This design was run with modified .lib files in place of the original ASAP7 PDK's. Gate delays, capacitances and power were changed (see the excerpt below), so these are not the results of the original ASAP7. The PDK's .lef, .gds and wire RC files are unchanged.

### config.mk
export PLATFORM = asap7
export DESIGN_NAME = fifo_uart_tx
export DESIGN_NICKNAME = d
export VERILOG_FILES = /design/src/rtl/fifo_uart_tx.sv
export SDC_FILE = /design/constraint.sdc
export NUM_CORES = 1
export LEC_CHECK = 0
export ABC_AREA = 1
export ABC_CLOCK_PERIOD_IN_PS = 120
export BUFFER_PORTS_ARGS = -buffer_cell BUFx2_ASAP7_75t_R
export CAP_MARGIN = 15
export CORE_UTILIZATION = 32
export CORNER = TC
export DETAILED_ROUTE_END_ITERATION = 10
export GPL_TIMING_DRIVEN = 0
export PLACE_DENSITY_LB_ADDON = 0.15
export RECOVER_POWER = 25
export SLEW_MARGIN = 20
export SYNTH_ARGS = -nofsm -noshare
export SYNTH_HDL_FRONTEND = slang
export SYNTH_SLANG_ARGS = --single-unit
export TC_NLDM_LIB_FILES = /design/modified/asap7sc7p5t_AO_RVT_TT_nldm_211120.lib /design/modified/asap7sc7p5t_INVBUF_RVT_TT_nldm_220122.lib /design/modified/asap7sc7p5t_OA_RVT_TT_nldm_211120.lib /design/modified/asap7sc7p5t_SIMPLE_RVT_TT_nldm_211120.lib /design/modified/asap7sc7p5t_SEQ_RVT_TT_nldm_220123.lib
### constraint.sdc
# times in ps, capacitances in fF
create_clock -name i_clk -period 120 [get_ports i_clk]
set_clock_uncertainty 10 [all_clocks]
set_input_delay 24 -clock i_clk [delete_from_list [all_inputs] [get_ports i_clk]]
set_output_delay 24 -clock i_clk [all_outputs]
set_load 0.5 [all_outputs]
### src/rtl/fifo_uart_tx.sv
// fifo_uart_tx: UART transmitter that pulls WIDTH-bit words from a FIFO and frames them start/data(LSB first)/stop
module fifo_uart_tx #(
  parameter int WIDTH = 3,
  parameter int CLKS_PER_BIT = 4
) (
  input  logic             i_clk,
  input  logic             i_rst,
  input  logic             i_en,
  input  logic             i_empty,
  input  logic [WIDTH-1:0] i_fifo,
  output logic             o_re,
  output logic             o_tx,
  output logic             o_busy,
  output logic             o_done
);
  localparam int CW = $clog2(CLKS_PER_BIT) + 1;
  localparam int IW = WIDTH > 1 ? $clog2(WIDTH) : 1;
  typedef enum logic [2:0] {IDLE, FETCH, START, DATA, STOP} state_t;
  state_t state, state_n;
  logic [CW-1:0] cnt, cnt_n;
  logic [IW-1:0] idx, idx_n;
  logic [WIDTH-1:0] sr, sr_n;
  logic tx_n, last, go;
  assign last = cnt == CW'(CLKS_PER_BIT - 1);
  assign go = i_en && !i_empty && !i_rst;
  assign o_busy = state != IDLE;
  always_ff @(posedge i_clk) begin
    if (i_rst) begin
      state <= IDLE;
      cnt <= '0;
      idx <= '0;
      sr <= '0;
      o_tx <= 1'b1;
    end else begin
      state <= state_n;
      cnt <= cnt_n;
      idx <= idx_n;
      sr <= sr_n;
      o_tx <= tx_n;
    end
  end
  always_comb begin
    state_n = state;
    cnt_n = '0;
    idx_n = idx;
    sr_n = sr;
    tx_n = o_tx;
    o_re = 1'b0;
    o_done = 1'b0;
    case (state)
      IDLE: begin
        tx_n = 1'b1;
        o_re = go;
        state_n = go ? FETCH : IDLE;
      end
      FETCH: begin
        sr_n = i_fifo;
        idx_n = '0;
        tx_n = 1'b0;
        state_n = START;
      end
      START: begin
        cnt_n = last ? '0 : cnt + CW'(1);
        if (last) begin
          state_n = DATA;
          tx_n = sr[0];
          sr_n = sr >> 1;
        end
      end
      DATA: begin
        cnt_n = last ? '0 : cnt + CW'(1);
        if (last && idx == IW'(WIDTH - 1)) begin
          state_n = STOP;
          tx_n = 1'b1;
        end else if (last) begin
          idx_n = idx + IW'(1);
          tx_n = sr[0];
          sr_n = sr >> 1;
        end
      end
      STOP: begin
        cnt_n = last ? '0 : cnt + CW'(1);
        tx_n = 1'b1;
        o_done = last;
        o_re = last && go;
        state_n = !last ? STOP : go ? FETCH : IDLE;
      end
      default: state_n = IDLE;
    endcase
  end
endmodule
### asap7_excerpts/config.mk
# Excerpt of asap7/config.mk
# A value set with ?= is a default, which the design's own settings replace.
export DONT_USE_CELLS          = *x1p*_ASAP7* *xp*_ASAP7*
export DONT_USE_CELLS          += SDF* ICG*
export IO_PLACER_H             ?= M4
export IO_PLACER_V             ?= M5
export PLACE_DENSITY ?= 0.60
export MIN_ROUTING_LAYER       ?= M2
export MIN_CLK_ROUTING_LAYER   ?= M4
export MAX_ROUTING_LAYER       ?= M7
### asap7_excerpts/tech.lef
# Excerpt of asap7/lef/asap7_tech_1x_201209.lef
LAYER M2
  TYPE ROUTING ;
  DIRECTION HORIZONTAL ;
  WIDTH 0.018 ;
  PITCH 0.045 0.036 ;
END M2
LAYER M3
  TYPE ROUTING ;
  DIRECTION VERTICAL ;
  PITCH 0.036 ;
  WIDTH 0.018 ;
END M3
LAYER M4
  TYPE ROUTING ;
  DIRECTION HORIZONTAL ;
  PITCH 0.048 ;
  WIDTH 0.024 ;
END M4
LAYER M5
  TYPE ROUTING ;
  DIRECTION VERTICAL ;
  PITCH 0.048 ;
  WIDTH 0.024 ;
END M5
LAYER M6
  TYPE ROUTING ;
  DIRECTION HORIZONTAL ;
  PITCH 0.064 ;
  WIDTH 0.032 ;
END M6
LAYER M7
  TYPE ROUTING ;
  DIRECTION VERTICAL ;
  PITCH 0.064 ;
  WIDTH 0.032 ;
  TYPE ROUTING ;
  DIRECTION VERTICAL ;
END M7
# Excerpt of asap7/lef/asap7sc7p5t_28_R_1x_220121a.lef
SITE asap7sc7p5t
  CLASS CORE ;
  SIZE 0.054 BY 0.270 ;
END asap7sc7p5t
### asap7_excerpts/setRC.tcl
# Excerpt of asap7/setRC.tcl
# Resistance in kohm and capacitance in fF, per um of wire. Final timing uses extracted values instead.
set_layer_rc -layer M2 -resistance 4.62311E-02 -capacitance 1.84542E-01
set_layer_rc -layer M3 -resistance 3.63251E-02 -capacitance 1.53955E-01
set_layer_rc -layer M4 -resistance 2.03083E-02 -capacitance 1.89434E-01
set_layer_rc -layer M5 -resistance 1.93005E-02 -capacitance 1.71593E-01
set_layer_rc -layer M6 -resistance 1.18619E-02 -capacitance 1.76146E-01
set_layer_rc -layer M7 -resistance 1.25311E-02 -capacitance 1.47030E-01
set_wire_rc -signal -resistance 3.23151E-02 -capacitance 1.73323E-01
set_wire_rc -clock -resistance 5.13971E-02 -capacitance 1.44549E-01
### asap7_excerpts/modified/cells.lib
/* modified .lib: these are not the original PDK's values */
/* An excerpt, not the whole library; the values are the modified ones that the flow read. Cells:
   for some kinds of gate, the type with the most instances after synthesis (run 1). It also covers
   part of the worst setup path after layout (run 1). Some of that path's arcs have their delay
   table, with only the index points near the path's slews and loads. Further tables are examples,
   with their first few index points only. All files have the units and conditions of the first.
   Other cells, attributes and tables are omitted. */
/* /design/modified/asap7sc7p5t_AO_RVT_TT_nldm_211120.lib (modified) */
library (asap7sc7p5t_AO_RVT_TT_nldm_211120) {
  delay_model : table_lookup;
  capacitive_load_unit (1,ff);
  leakage_power_unit : "1pW";
  time_unit : "1ps";
  voltage_unit : "1V";
  nom_voltage : 0.7;
  lu_table_template (delay_template_7x7_x1) {
    variable_1 : input_net_transition;
    variable_2 : total_output_net_capacitance;
  }
  cell (AO21x1_ASAP7_75t_R) {
    area : 0.08748;
    leakage_power () {
      value : 235.386;
    }
    pin (Y) {
      direction : output;
      function : "(A1 * A2) + (B)";
      timing () {
        related_pin : "A1";
        timing_sense : positive_unate;
        timing_type : combinational;
        cell_rise (delay_template_7x7_x1) {
          index_1 ("5, 10, 20");
          index_2 ("0.72, 1.44");
          values ( \
            "11.2751, 13.4881", \
            "12.0243, 14.2362", \
            "13.4005, 15.6148" \
          );
        }
      }
    }
    pin (A1) {
      direction : input;
      capacitance : 0.583826;
      rise_capacitance : 0.583826;
      fall_capacitance : 0.574853;
    }
    pin (A2) {
      direction : input;
      capacitance : 0.598521;
      rise_capacitance : 0.598521;
      fall_capacitance : 0.59809;
    }
    pin (B) {
      direction : input;
      capacitance : 0.599274;
      rise_capacitance : 0.592735;
      fall_capacitance : 0.599274;
    }
  }
}
/* /design/modified/asap7sc7p5t_INVBUF_RVT_TT_nldm_220122.lib (modified) */
library (asap7sc7p5t_INVBUF_RVT_TT_nldm_211120) {
  lu_table_template (delay_template_7x7_x1) {
    variable_1 : input_net_transition;
    variable_2 : total_output_net_capacitance;
  }
  cell (BUFx3_ASAP7_75t_R) {
    area : 0.08748;
    pin (Y) {
      direction : output;
      function : "A";
      timing () {
        related_pin : "A";
        timing_sense : positive_unate;
        timing_type : combinational;
        cell_rise (delay_template_7x7_x1) {
          index_1 ("5, 10");
          index_2 ("1.44, 2.88");
          values ( \
            "8.12803, 9.40379", \
            "9.06724, 10.3366" \
          );
        }
      }
    }
    pin (A) {
      direction : input;
      capacitance : 0.780692;
      rise_capacitance : 0.780692;
      fall_capacitance : 0.780662;
    }
  }
  cell (BUFx4f_ASAP7_75t_R) {
    area : 0.11664;
    leakage_power () {
      value : 283.766;
    }
    pin (Y) {
      direction : output;
      function : "A";
    }
    pin (A) {
      direction : input;
      capacitance : 1.2452;
      rise_capacitance : 1.2452;
      fall_capacitance : 1.24465;
    }
  }
  cell (INVx1_ASAP7_75t_R) {
    area : 0.04374;
    leakage_power () {
      value : 54.7399;
    }
    pin (Y) {
      direction : output;
      function : "!A";
    }
    pin (A) {
      direction : input;
      capacitance : 0.737714;
      rise_capacitance : 0.737714;
      fall_capacitance : 0.73738;
    }
  }
  cell (INVx2_ASAP7_75t_R) {
    area : 0.05832;
    pin (Y) {
      direction : output;
      function : "!A";
      timing () {
        related_pin : "A";
        timing_sense : negative_unate;
        timing_type : combinational;
        cell_fall (delay_template_7x7_x1) {
          index_1 ("5, 10, 20");
          index_2 ("1.44, 2.88, 5.76");
          values ( \
            "5.38092, 7.63431, 12.0789", \
            "6.87115, 9.24901, 13.6386", \
            "9.01938, 12.1988, 17.0203" \
          );
        }
      }
    }
    pin (A) {
      direction : input;
      capacitance : 1.41944;
      rise_capacitance : 1.41944;
      fall_capacitance : 1.41802;
    }
  }
}
/* /design/modified/asap7sc7p5t_OA_RVT_TT_nldm_211120.lib (modified) */
library (asap7sc7p5t_OA_RVT_TT_nldm_211120) {
  lu_table_template (delay_template_7x7_x1) {
    variable_1 : input_net_transition;
    variable_2 : total_output_net_capacitance;
  }
  power_lut_template (power_template_7x7_x1) {
    variable_1 : input_transition_time;
    variable_2 : total_output_net_capacitance;
  }
  cell (OAI21x1_ASAP7_75t_R) {
    area : 0.11664;
    leakage_power () {
      value : 165.3;
    }
    pin (Y) {
      direction : output;
      function : "(!A1 * !A2) + (!B)";
      timing () {
        related_pin : "A1";
        timing_sense : negative_unate;
        timing_type : combinational;
        cell_rise (delay_template_7x7_x1) {
          index_1 ("5, 10, 20");
          index_2 ("0.72, 1.44");
          values ( \
            "5.37243, 6.85433", \
            "6.16127, 7.65804", \
            "7.7975, 9.37196" \
          );
        }
      }
      internal_power () {
        related_pin : "B";
        when : "(!A1 * A2)";
        rise_power (power_template_7x7_x1) {
          index_1 ("5, 10");
          index_2 ("0.72, 1.44");
          values ( \
            "0.333216, 0.336795", \
            "0.32351, 0.329991" \
          );
        }
      }
    }
    pin (A1) {
      direction : input;
      capacitance : 1.1569;
      rise_capacitance : 1.1569;
      fall_capacitance : 1.14093;
    }
    pin (A2) {
      direction : input;
      capacitance : 0.990597;
      rise_capacitance : 0.990597;
      fall_capacitance : 0.990519;
    }
    pin (B) {
      direction : input;
      capacitance : 1.30072;
      rise_capacitance : 1.29849;
      fall_capacitance : 1.30072;
    }
  }
}
/* /design/modified/asap7sc7p5t_SIMPLE_RVT_TT_nldm_211120.lib (modified) */
library (asap7sc7p5t_SIMPLE_RVT_TT_nldm_211120) {
  lu_table_template (delay_template_7x7_x1) {
    variable_1 : input_net_transition;
    variable_2 : total_output_net_capacitance;
  }
  power_lut_template (power_template_7x7_x1) {
    variable_1 : input_transition_time;
    variable_2 : total_output_net_capacitance;
  }
  cell (AND2x2_ASAP7_75t_R) {
    area : 0.08748;
    leakage_power () {
      value : 199.215;
    }
    pin (Y) {
      direction : output;
      function : "(A * B)";
      timing () {
        related_pin : "B";
        timing_sense : positive_unate;
        timing_type : combinational;
        cell_rise (delay_template_7x7_x1) {
          index_1 ("5, 10, 20");
          index_2 ("1.44, 2.88, 5.76");
          values ( \
            "10.6631, 12.6498, 16.1109", \
            "11.5731, 13.5561, 17.0048", \
            "13.2496, 15.2179, 18.6769" \
          );
        }
      }
      internal_power () {
        related_pin : "B";
        rise_power (power_template_7x7_x1) {
          index_1 ("5, 10, 20");
          index_2 ("1.44, 2.88");
          values ( \
            "0.138327, 0.144589", \
            "0.135655, 0.141848", \
            "0.130842, 0.134437" \
          );
        }
      }
    }
    pin (A) {
      direction : input;
      capacitance : 0.550992;
      rise_capacitance : 0.550992;
      fall_capacitance : 0.535917;
    }
    pin (B) {
      direction : input;
      capacitance : 0.600007;
      rise_capacitance : 0.599668;
      fall_capacitance : 0.600007;
    }
  }
  cell (NAND2x1_ASAP7_75t_R) {
    area : 0.08748;
    leakage_power () {
      value : 130.467;
    }
    pin (Y) {
      direction : output;
      function : "(!A) + (!B)";
      timing () {
        related_pin : "A";
        timing_sense : negative_unate;
        timing_type : combinational;
        cell_rise (delay_template_7x7_x1) {
          index_1 ("5, 10");
          index_2 ("0.72, 1.44");
          values ( \
            "6.64134, 8.53843", \
            "7.7392, 9.69856" \
          );
        }
      }
    }
    pin (A) {
      direction : input;
      capacitance : 1.29714;
      rise_capacitance : 1.29714;
      fall_capacitance : 1.2497;
    }
    pin (B) {
      direction : input;
      capacitance : 1.29733;
      rise_capacitance : 1.29538;
      fall_capacitance : 1.29733;
    }
  }
  cell (NOR2x1_ASAP7_75t_R) {
    area : 0.08748;
    leakage_power () {
      value : 89.4485;
    }
    pin (Y) {
      direction : output;
      function : "(!A * !B)";
      timing () {
        related_pin : "A";
        timing_sense : negative_unate;
        timing_type : combinational;
        cell_rise (delay_template_7x7_x1) {
          index_1 ("10, 20");
          index_2 ("0.72, 1.44");
          values ( \
            "8.49657, 10.7244", \
            "10.3774, 12.8564" \
          );
        }
      }
    }
    pin (A) {
      direction : input;
      capacitance : 1.38188;
      rise_capacitance : 1.32997;
      fall_capacitance : 1.38188;
    }
    pin (B) {
      direction : input;
      capacitance : 1.40371;
      rise_capacitance : 1.40371;
      fall_capacitance : 1.4003;
    }
  }
  cell (OR3x1_ASAP7_75t_R) {
    area : 0.08748;
    leakage_power () {
      value : 190.658;
    }
    pin (Y) {
      direction : output;
      function : "(A) + (B) + (C)";
    }
    pin (A) {
      direction : input;
      capacitance : 0.709811;
      rise_capacitance : 0.709811;
      fall_capacitance : 0.707294;
    }
    pin (B) {
      direction : input;
      capacitance : 0.663674;
      rise_capacitance : 0.650092;
      fall_capacitance : 0.663674;
    }
    pin (C) {
      direction : input;
      capacitance : 0.664018;
      rise_capacitance : 0.649168;
      fall_capacitance : 0.664018;
    }
  }
  cell (OR4x1_ASAP7_75t_R) {
    area : 0.10206;
    pin (Y) {
      direction : output;
      function : "(A) + (B) + (C) + (D)";
      timing () {
        related_pin : "A";
        timing_sense : positive_unate;
        timing_type : combinational;
        cell_fall (delay_template_7x7_x1) {
          index_1 ("5, 10");
          index_2 ("1.44, 2.88");
          values ( \
            "20.7883, 24.6038", \
            "21.2362, 25.0703" \
          );
        }
      }
    }
    pin (A) {
      direction : input;
      capacitance : 0.71541;
      rise_capacitance : 0.71541;
      fall_capacitance : 0.710998;
    }
    pin (B) {
      direction : input;
      capacitance : 0.662226;
      rise_capacitance : 0.649289;
      fall_capacitance : 0.662226;
    }
    pin (C) {
      direction : input;
      capacitance : 0.657332;
      rise_capacitance : 0.644435;
      fall_capacitance : 0.657332;
    }
    pin (D) {
      direction : input;
      capacitance : 0.680678;
      rise_capacitance : 0.66575;
      fall_capacitance : 0.680678;
    }
  }
}
/* /design/modified/asap7sc7p5t_SEQ_RVT_TT_nldm_220123.lib (modified) */
library (asap7sc7p5t_SEQ_RVT_TT_nldm_220123) {
  lu_table_template (delay_template_7x7) {
    variable_1 : input_net_transition;
    variable_2 : total_output_net_capacitance;
  }
  power_lut_template (passive_power_template_7x1) {
    variable_1 : input_transition_time;
  }
  cell (DFFHQNx1_ASAP7_75t_R) {
    area : 0.2916;
    leakage_power () {
      value : 300.955;
    }
    pin (QN) {
      direction : output;
      function : "IQN";
      timing () {
        related_pin : "CLK";
        timing_sense : non_unate;
        timing_type : rising_edge;
        cell_rise (delay_template_7x7) {
          index_1 ("5, 10, 20, 40");
          index_2 ("0.72, 1.44, 2.88, 5.76");
          values ( \
            "30.0068, 33.1254, 38.2047, 46.7216", \
            "31.1112, 34.2334, 39.3138, 47.8295", \
            "33.1965, 36.3196, 41.3994, 49.9158", \
            "36.6531, 39.7775, 44.861, 53.3747" \
          );
        }
      }
    }
    pin (CLK) {
      direction : input;
      capacitance : 0.598167;
      rise_capacitance : 0.597828;
      fall_capacitance : 0.598167;
      internal_power () {
        when : "(!D * !QN)";
        fall_power (passive_power_template_7x1) {
          index_1 ("5, 10");
          values ( \
            "0.424639, 0.4221" \
          );
        }
      }
    }
    pin (D) {
      direction : input;
      capacitance : 0.704116;
      rise_capacitance : 0.704116;
      fall_capacitance : 0.70019;
    }
    ff (IQN,IQNN) {
      clocked_on : "CLK";
      next_state : "!D";
    }
  }
}
Results with the modified .lib:
# Word level (Yosys, flattened, before mapping)
# Cells that the tools add are included.
# totals
ff_bits	12
input_bits	7
output_inout_bits	4
elab_cells	51
# op_classes
addsub	2
n_eq_ne	10
n_mux	16
bitwise	1
reduce_logical	17
# ops
operator	count
$mux W3	5
$pmux W3 S5	1
$eq A3 B2 Y1 const B	3
$pmux W3 S3	1
$ne A2 B2 Y1 const B	4
$reduce_bool A3 Y1	2
$reduce_or A3 Y1	2
$logic_and A1 B1 Y1	4
$mux W1	4
$mux W2	2
$pmux W1 S4	1
$pmux W2 S2	1
$reduce_and A2 Y1	2
$reduce_bool A4 Y1	1
$add A3 B1 Y3 const B	1
$eq A3 B1 Y1 const B	1
$eq A3 B3 Y1 const B	1
$logic_not A3 Y1	1
$reduce_and A3 Y1	1
$add A2 B1 Y2 const B	1
$eq A2 B2 Y1 const B	1
$logic_not A1 Y1	2
$pmux W1 S2	1
$reduce_bool A2 Y1	1
other kinds (2)	2

# Logic depth before layout (Yosys ltp)
# Gate-level depths: netlist (run 1).
# logic_depth
depth_word	6
mapped_depth	7
mapped_depth_nobuf	7

# Worst setup path after synthesis (run 1)
# Ideal clock, no wire load.
# synth_path
path_type	register to register
from	register state[0]
to	register idx[0]
setup_time_ps	7.3
arrival_ps	118.0
t_required_ps	102.7
setup_slack_ps	-15.3
path_stages_with_launch	7
path_buffers	0
synth_period_minus_slack_ps	135.3
cell_sequence	DFFHQNx1 > INVx4 > AND3x4 > INVx3 > OAI21x1 > OA21x2 > OA21x2
# synth_via
elab_chain_cells	3
elab_cells_between_ends	7
classes_between	4 x eq/ne; 1 x mux; 2 x reduce/logical
# synth_rtl
element	line_no	rtl
start: declaration	19	state_t state, state_n;
start signal: assignment	35	state <= state_n;
$eq A3 B2 Y1 or $eq A3 B1 Y1 (tied branches)	50	case (state)
$ne A2 B2 Y1 (no source line) or $reduce_bool A2 Y1 (tied branches)	n/a	
$reduce_and A3 Y1 (no source line)	n/a	
end signal: assignment	37	idx <= idx_n;
end: declaration	21	logic [IW-1:0] idx, idx_n;
# Several ways; a longest one is shown, not always the timed one.
# A chain may end at the register's enable or synchronous reset.

# Worst setup path in the final report (run 1)
# layout_path
from	register state[0]
to	output port o_re
# layout_via
elab_chain_cells	2
elab_cells_between_ends	3
classes_between	1 x eq/ne; 1 x mux; 1 x reduce/logical
# layout_rtl
element	line_no	rtl
$eq A3 B3 Y1 or $logic_not A3 Y1 (tied branches)	50	
$pmux W1 S2 (*)	50	
end: declaration	11	output logic o_re,
# Every way passes the cells marked *; elsewhere a longest branch is shown, timed or not.

# The excerpt's cells in the synthesized netlist (run 1)
# synth_cells_by_type
cell	count	area_um2
DFFHQNx1	12	3.499
INVx1	10	0.437
AND2x2	9	0.787
OAI21x1	8	0.933
NAND2x1	6	0.525
AO21x1	4	0.350
OR3x1	3	0.262
NOR2x1	2	0.175
INVx2	2	0.117
BUFx4f	1	0.117
OR4x1	1	0.102
BUFx3	1	0.087
other types (12)	28	3.266
total	87	10.658

# Worst setup path after layout (run 1), arc by arc
# With extracted wires. A load is pins plus wire; the timer also models wire resistance, so a delay can differ from the table's value at that load.
# layout_path_start
path_type	register to output
launch_clk_at_ps	21.7
# layout_arcs
cell	arc	edge_in_out	wire_delay_in_ps	input_transition_ps	output_load_fF	arc_delay_ps	out_arrival_ps
DFFHQNx1	CLK->QN	rise->rise	0.0	13.1	1.50	35.0	56.8
AND2x2	B->Y	rise->rise	0.1	16.1	3.12	14.8	71.7
INVx2	A->Y	rise->fall	0.2	10.6	1.72	7.4	79.3
OR4x1	A->Y	fall->fall	0.1	8.0	2.27	23.2	102.6
NOR2x1	A->Y	fall->rise	0.2	14.8	0.88	9.9	112.7
BUFx3	A->Y	rise->rise	0.1	9.9	0.66	8.4	121.1
# layout_capture
arrival_ps	121.1
t_required_ps	86.0
setup_slack_ps	-35.1

Results with the modified .lib:
==> reports/summary.txt, run 1 <==
YOSYS
-----------------------------------------------------------------------------------------------------
Synth async-reset ratio                                                                            0%
Post-synthesis share of cell area spent on full adders, half adders and majority gates             0%
Share of the synthesized netlist area taken by xor and xnor gates                                  0%
Cells after synthesis                                                                              87
Netlist area before placement                                                                10.7 um2
Top-count cell post-synth                                                                    DFFHQNx1
Share of the synthesized area in the top cell type                                              32.8%
Avg Cell Area, Syn                                                                          0.123 um2
Count of distinct cell types in the synthesized netlist                                            24
Compound-Gate Fraction of Synth Area                                                            23.5%
Yosys Warn Count                                                                                    1
Fraction of the yosys area taken by sequential cells                                            32.8%
Synthesis-stage register bit count                                                                 12
Main synth FF type                                                                           DFFHQNx1
Post-Syn Nets                                                                                      94
Leading cell types by count after synthesis                                              DFFHQNx1, INVx1, AND2x2, OA21x2, OAI21x1
Top cells by area, synth                                                                 DFFHQNx1, OAI21x1, OA21x2, AND2x2, AND2x4
Simple-gate share of the synthesized area                                                       33.5%
Largest area contributor in the netlist                                                      DFFHQNx1
Dominant combinational cell family by area after synthesis                               simple AND/OR/NAND/NOR gates

TIMING
-----------------------------------------------------------------------------------------------------
Worst slew margin relative to its limit                                                         80.4%
Post-Route Hold Slack                                                                         4.80 ps
Share of the clock period used by the worst path                                                 129%
Final worst setup slack                                                                      -35.1 ps
Number of setup violations in the final report                                                     12
Unrepaired setup endpoints after global routing                                                   yes
Fin Setup TNS                                                                                 -296 ps
Post-layout min period                                                                         155 ps
Final Max Tran Viols                                                                                0
Slew at the pin with the worst max-slew slack                                                 62.6 ps
Final number of hold-violating endpoints                                                            0
Max frequency                                                                                6450 MHz

CELLS AND AREA
-----------------------------------------------------------------------------------------------------
Share of post-route cells with drive strength above 1                                           58.8%
Final cell utilization of the core                                                              44.6%
Final instance area                                                                          14.5 um2
Fin nets                                                                                          123
# diodes                                                                                            0
Finished Layout Cells                                                                             156
Number of inserted filler cells in the final layout                                               185
Synth-to-layout area growth                                                                     35.8%

CLOCKING
-----------------------------------------------------------------------------------------------------
CTS tree                                                                                        built
Number of levels the H-tree was split into                                                          1
Sinks on Clock Net                                                                                 12
Clock latency of the later-clocked register in the worst-skew pair                              22 ps
Clock edge transition at the registers on the reported setup and hold paths                     13 ps
Bufs on Longest Clock Path                                                                          2
Num CTS Buffers                                                                                     3
Clock Tree Root                                                                                 BUFx2

POWER
-----------------------------------------------------------------------------------------------------
Fraction of power consumed by sequential logic                                                  25.1%
Int Power                                                                                    0.320 mW
Worst IR drop on VDD                                                                          14.5 mV
Standby leakage power                                                                         17.9 nW
Proportion of power drawn by combinational gates                                                65.4%
Switching power                                                                              0.304 mW
Sw Share                                                                                        48.7%
Pwr Total                                                                                    0.624 mW
Power density over the cells                                                             43100 nW/um2
Clock share of power                                                                             9.4%

ROUTE
-----------------------------------------------------------------------------------------------------
M4 wirelength from detailed routing                                                             10 um
Wire length after detailed routing                                                             188 um
Number of antenna-violating nets in the routed design                                               0
M3 wire length                                                                                  90 um
Routed length on M2                                                                             81 um
Residual DRC count                                                                                  0
Via density per instance                                                                         4.94
Number of search-and-repair iterations in the first detailed-routing pass                           3
Post-detailed-route wirelength per cell                                                       1.21 um
Count of routing violations after the opening detailed-route iteration                             14
Total via count after detailed routing                                                            770
Topmost layer with routed signal wires                                                             M5

CRITICAL PATH
-----------------------------------------------------------------------------------------------------
Worst Path Arrival                                                                             121 ps
Critical path class                                                                      flop to output pin
R2R Path End                                                                                   idx[0]
FF-to-FF setup slack                                                                           -31 ps
CP max-delay cell                                                                            DFFHQNx1
CP max stage delay                                                                              35 ps
Worst path required time                                                                        86 ps
Buffers & Inverters on Critical Path                                                                2
Start of the worst register-to-register path                                                   cnt[0]
Crit-path cells                                                                          AND2x2, INVx2, OR4x1, NOR2x1, BUFx3
Top fanout value on the critical path                                                               3
Type of destination of the critical path                                                   output pin
Cell family with most CP delay                                                           simple AND/OR/NAND/NOR gates
Element type at the critical path start                                                          flop
Number of cells traversed by the worst register-to-register path                                    7

FLOW RUN
-----------------------------------------------------------------------------------------------------
MaxCap Viol Count                                                                                   0

DIE
-----------------------------------------------------------------------------------------------------
Std cell rows                                                                                      21
Starting density of the core                                                                    32.8%
Placeable core area                                                                          32.5 um2
Horiz. Die Dim                                                                                7.77 um
Vertical die dimension                                                                        7.77 um
DIE AREA                                                                                     60.4 um2
Number of top-level pins                                                                           11

GLOBAL ROUTING
-----------------------------------------------------------------------------------------------------
Vias in the first global route                                                                    834
Maximum number of pins on one net before global-route repair                                       10
Total global routing track utilization                                                          4.48%
Total global routing overflow                                                                       0
First-pass GRT wire length                                                                     339 um

PLACE
-----------------------------------------------------------------------------------------------------
Routability Congestion                                                                          0.510
Half-perimeter wire length after placement                                                     136 um
Pre-CTS WS                                                                                   -24.6 ps
Total placed cells including tap cells                                                            139
Number of port buffers                                                                             10
Placed standard-cell area                                                                    12.7 um2

WORST HOLD PATH
-----------------------------------------------------------------------------------------------------
Instance count along the most critical hold path                                                    3
Kind of path behind the tightest hold check                                              primary input to flop
WHS Endpoint                                                                                 state[1]
Source of the worst hold timing path                                                            i_rst

OUTCOME
-----------------------------------------------------------------------------------------------------
Run status                                                                               finished with violations
Violations in the final reports                                                          setup timing

[power by group through the flow]
| stage | Combinational [mW] | Sequential [mW] | Clock (mW) |
|---|---|---|---|
| global route | 0.430 | 0.159 | 0.0643 |
| finish | 0.408 | 0.157 | 0.0588 |
| global placement | 0.353 | 0.167 | 0 |
| floorplan | 0.313 | 0.164 | 0 |
| CTS | 0.392 | 0.157 | 0.0614 |
| detailed placement | 0.354 | 0.167 | 0 |
[layer usage]
| layer | vias to the layer above | global-route usage, % |
|---|---|---|
| M5 | 0 | 1.96 |
| M7 | - | 0 |
| M2 | 403 | 9.07 |
| M6 | 0 | 0 |
| M3 | 20 | 9.00 |
| M1 | 338 | - |
| M4 | 9 | 1.89 |
[layout by cell type, fill, tap and decap left out]
cell / synthesis / routed
NOR2x1: 2 / 1
OAI21x1: 8 / 8
OR3x1: 3 / 3
NOR2x2: 0 / 1
INVx1: 10 / 6
DFFHQNx1: 12 / 12
BUFx2: 0 / 11
OAI22x1: 1 / 1
AND4x2: 1 / 1
INVx4: 2 / 2
AND3x4: 2 / 2
BUFx3: 1 / 15
NAND2x1: 6 / 5
INVx3: 2 / 3
AND2x2: 9 / 8
AND2x4: 4 / 5
OA22x2: 1 / 1
OR4x1: 1 / 1
OA21x2: 8 / 8
AND5x1: 1 / 1
AOI21x1: 1 / 1
INVx2: 2 / 5
AND3x1: 4 / 4
BUFx6f: 0 / 3
AO21x1: 4 / 4
NAND2x2: 1 / 2
[tightest hold or removal path: stages]
cell     delay, ps
BUFx2            8
BUFx2            8
AOI21x1          4
[flip-flops by register name, summed over array words and instances (netlist names)]
name and count:
cnt 3, idx 2, o_tx 1, sr 3, state 3
[worst max-delay path by stage]
stage	start	to	slack (ps)	depth (start not counted)
2_1_floorplan	state[0]	idx[0]	-15	6
3_3_place_gp	state[0]	o_re	-24	5
3_5_place_dp	state[0]	o_re	-25	5
4_1_cts	state[1]	o_re	-39	5
5_1_grt	cnt[0]	o_re	-39	5
6_report	state[0]	o_re	-35	5
[repair_timing]
action	CTS	global route
hold buffers	1	0
endpoints found under the setup margin	12	12
setup buffers	9	5
pin swaps	7	10
hold endpoints to repair	1	0
gates resized for setup	8	4
[layout make-up]
cell class / count / area (um2) / share of cell area, %
multi-input combinational: 57 / 6.25 / 43.2
inverter: 16 / 0.948 / 6.55
tap: 42 / 1.22 / 8.46
buffer: 2 / 0.233 / 1.61
timing repair buffer: 24 / 2.10 / 14.5
clock buffer: 3 / 0.219 / 1.51
sequential: 12 / 3.50 / 24.2
[logic make-up (layout without fill, tap and decap cells)]
logic type | Yosys count | after routing
buffers and inverters | 18 | 45
DFF | 12 | 12
AOI/OAI and AO/OA | 23 | 23
and+or+nand+nor | 34 | 34
Note: power is estimated with default switching activity, not from simulation.
==> inputs of run 2 (changes only) <==
ABC_AREA = unset   (was 1)
HOLD_SLACK_MARGIN = 6.0   (was unset)
Results with the modified .lib:
==> reports/summary.txt, run 2 <==
CLOCKING
-----------------------------------------------------------------------------------------------------
Clock Tree Root                                                                                 BUFx2
Bufs on Longest Clock Path                                                                          2   unchanged
Num CTS Buffers                                                                                     3   unchanged
Number of levels the H-tree was split into                                                          1   unchanged
CTS tree                                                                                        built
Clock latency of the later-clocked register in the worst-skew pair                              23 ps   about the same
Clock edge transition at the registers on the reported setup and hold paths                     15 ps   +2 ps
Sinks on Clock Net                                                                                 12   unchanged

TIMING
-----------------------------------------------------------------------------------------------------
Max frequency                                                                                6550 MHz   +1.6%
Final number of hold-violating endpoints                                                            0   unchanged
Unrepaired setup endpoints after global routing                                                   yes
Number of setup violations in the final report                                                     11   -1
Final Max Tran Viols                                                                                0   unchanged
Fin Setup TNS                                                                                 -237 ps   +59.2 ps
Post-layout min period                                                                         153 ps   -2.51 ps
Worst slew margin relative to its limit                                                         83.7%   +3.3 points
Final worst setup slack                                                                      -32.6 ps   +2.51 ps
Share of the clock period used by the worst path                                                 127%   -2.1 points
Slew at the pin with the worst max-slew slack                                                 52.0 ps   -10.6 ps

ROUTE
-----------------------------------------------------------------------------------------------------
Post-detailed-route wirelength per cell                                                       1.36 um   +13%
Number of search-and-repair iterations in the first detailed-routing pass                           2   -1
Number of antenna-violating nets in the routed design                                               0   unchanged
Residual DRC count                                                                                  0   unchanged
Total via count after detailed routing                                                            839   +9.0%
Wire length after detailed routing                                                             215 um   +14%
Via density per instance                                                                         5.31   +7.6%
Count of routing violations after the opening detailed-route iteration                              4   -10

DIE
-----------------------------------------------------------------------------------------------------
Number of top-level pins                                                                           11   unchanged
Horiz. Die Dim                                                                                7.89 um   +1.6%
Placeable core area                                                                          33.1 um2   +1.9%
Starting density of the core                                                                    33.6%   +0.76 points
DIE AREA                                                                                     62.3 um2   +3.1%
Vertical die dimension                                                                        7.89 um   +1.6%
Std cell rows                                                                                      21   unchanged

CELLS AND AREA
-----------------------------------------------------------------------------------------------------
Leading cell type in the layout, fill and taps excluded                                         BUFx3
Finished Layout Cells                                                                             158   +1.3%
Number of inserted filler cells in the final layout                                               178   -3.8%
Most used cells in the layout excluding fill and tap cells                               BUFx3, BUFx2, DFFHQNx1
Share of post-route cells with drive strength above 1                                           50.9%   -7.9 points
Synth-to-layout area growth                                                                     37.4%
Regs by FF count                                                                         cnt: 3 flops, sr: 3 flops, state: 3 flops
Final instance area                                                                          15.3 um2   +5.4%
Final cell utilization of the core                                                              46.2%   +1.6 points
Multi-input combinational cell area                                                          7.20 um2   +15%
# diodes                                                                                            0   unchanged
Area of all sequential standard cells                                                        3.51 um2   +0.42%
Fin nets                                                                                          124   +0.81%

CRITICAL PATH
-----------------------------------------------------------------------------------------------------
Top fanout value on the critical path                                                               7   +4
Worst Path Arrival                                                                             119 ps   -3 ps
Number of cells traversed by the worst register-to-register path                                    6   -1
Critical path class                                                                      flop to output pin
Type of destination of the critical path                                                   output pin
Worst path required time                                                                        86 ps   about the same
Element type at the critical path start                                                          flop

YOSYS
-----------------------------------------------------------------------------------------------------
Largest area contributor in the netlist                                                      DFFHQNx1
Share of the synthesized netlist area taken by xor and xnor gates                               1.44%   +1.4 points
Avg Cell Area, Syn                                                                          0.125 um2   +1.9%
Post-Syn Nets                                                                                      96   +2.1%
Fraction of the yosys area taken by sequential cells                                            31.5%   -1.3 points
Yosys Warn Count                                                                                    1   unchanged
Dominant combinational cell family by area after synthesis                               compound AO/OA/AOI/OAI gates
Netlist area before placement                                                                11.1 um2   +4.2%
Share of the synthesized area in the top cell type                                              31.5%   -1.3 points
Top-count cell post-synth                                                                    DFFHQNx1
Cells after synthesis                                                                              89   +2.3%
Compound-Gate Fraction of Synth Area                                                            30.7%   +7.2 points
Leading cell types by count after synthesis                                              DFFHQNx1, INVx1, NAND2x1, AO21x1, AOI21x1
Synth async-reset ratio                                                                            0%   unchanged
Simple-gate share of the synthesized area                                                       28.5%   -5.0 points
Post-synthesis share of cell area spent on full adders, half adders and majority gates             0%   unchanged
Top cells by area, synth                                                                 DFFHQNx1, AOI21x1, NAND2x1, AO21x1, AOI211x1
Count of distinct cell types in the synthesized netlist                                            27   +13%
Synthesis-stage register bit count                                                                 12   unchanged
Main synth FF type                                                                           DFFHQNx1

GLOBAL ROUTING
-----------------------------------------------------------------------------------------------------
Total global routing overflow                                                                       0   unchanged
Total global routing track utilization                                                          4.78%   +0.29 points
First-pass GRT wire length                                                                     360 um   +6.2%
Maximum number of pins on one net before global-route repair                                       11   +1
Vias in the first global route                                                                    834   unchanged

OUTCOME
-----------------------------------------------------------------------------------------------------
Run status                                                                               finished with violations
Violations in the final reports                                                          setup timing

FLOW RUN
-----------------------------------------------------------------------------------------------------
MaxCap Viol Count                                                                                   0   unchanged

PLACE
-----------------------------------------------------------------------------------------------------
Placed standard-cell area                                                                    13.3 um2   +5.0%
Total placed cells including tap cells                                                            140   +0.72%
Half-perimeter wire length after placement                                                     153 um   +13%
Number of port buffers                                                                              9   -1
Routability Congestion                                                                          0.457   -10%

POWER
-----------------------------------------------------------------------------------------------------
Power density over the cells                                                             15900 nW/um2   -63%
Worst IR drop on VDD                                                                          6.90 mV   -53%
Standby leakage power                                                                         19.9 nW   +11%

WORST HOLD PATH
-----------------------------------------------------------------------------------------------------
Instance count along the most critical hold path                                                    3   unchanged
Kind of path behind the tightest hold check                                              primary input to flop

-- run 2: critical path, stage by stage (launching register included) --
cell      delay, ps
DFFHQNx2         37
BUFx6f           11
NAND2x2           7
OR4x1            22
AOI21x1           9
BUFx3             9
-- run 2: path summary, 6_finish.rpt --
path,from,end,slack [ps]
worst max-delay path,state[1],o_re,-33
worst min-delay path,i_rst,state[0],9
worst max register to register,cnt[0],state[0],-26
worst min register to register,sr[1],sr[1],29
-- run 2: through the flow --
step                total power [mW]  hold slack (ps)  setup WS, ps
global placement               0.161             29.1         -27.8
detailed placement             0.161             29.0         -27.5
global route                   0.252             8.91         -35.9
CTS                            0.242             8.64         -33.3
floorplan                      0.151             27.0         -20.3
finish                         0.242             9.20         -32.6
-- run 2: power breakdown --
part / internal, mW / switching (mW)
logic: 0.0257 / 0.0416
clock network: 0.0241 / 0.0497
registers: 0.0961 / 0.00525
-- run 2: final cells by class --
class,instances,share of cell area (%)
plain buffers,4,2.48
clock buffers,4,2.20
inverters,11,4.01
multi-input cells,62,47.2
flip-flops and latches,12,23.0
well taps,42,8.02
repair buffers,23,13.1
-- run 2: timing repair --
| action | CTS | global route |
|---|---|---|
| setup endpoints to repair | 15 | 12 |
| endpoints found under the hold margin | 4 | 0 |
| resized for setup | 4 | 8 |
| setup buffers | 9 | 3 |
| pin swaps | 2 | 5 |
| hold buffers | 2 | 0 |
-- run 2: routing by layer --
| layer | vias up | wire (um) | track usage, % |
|---|---|---|---|
| M7 | - | 0 | 0 |
| M6 | 0 | 0 | 0 |
| M5 | 0 | 10 | 2.38 |
| M4 | 12 | 8 | 1.32 |
| M3 | 26 | 104 | 9.36 |
| M2 | 437 | 92 | 10.4 |
| M1 | 364 | - | - |
-- run 2: cells by family after synthesis --
group                  Yosys count
XOR/XNOR                         1
AO/OA/AOI/OAI                   27
AND/OR/NAND/NOR                 34
buffers and inverters           15
flip-flops                      12
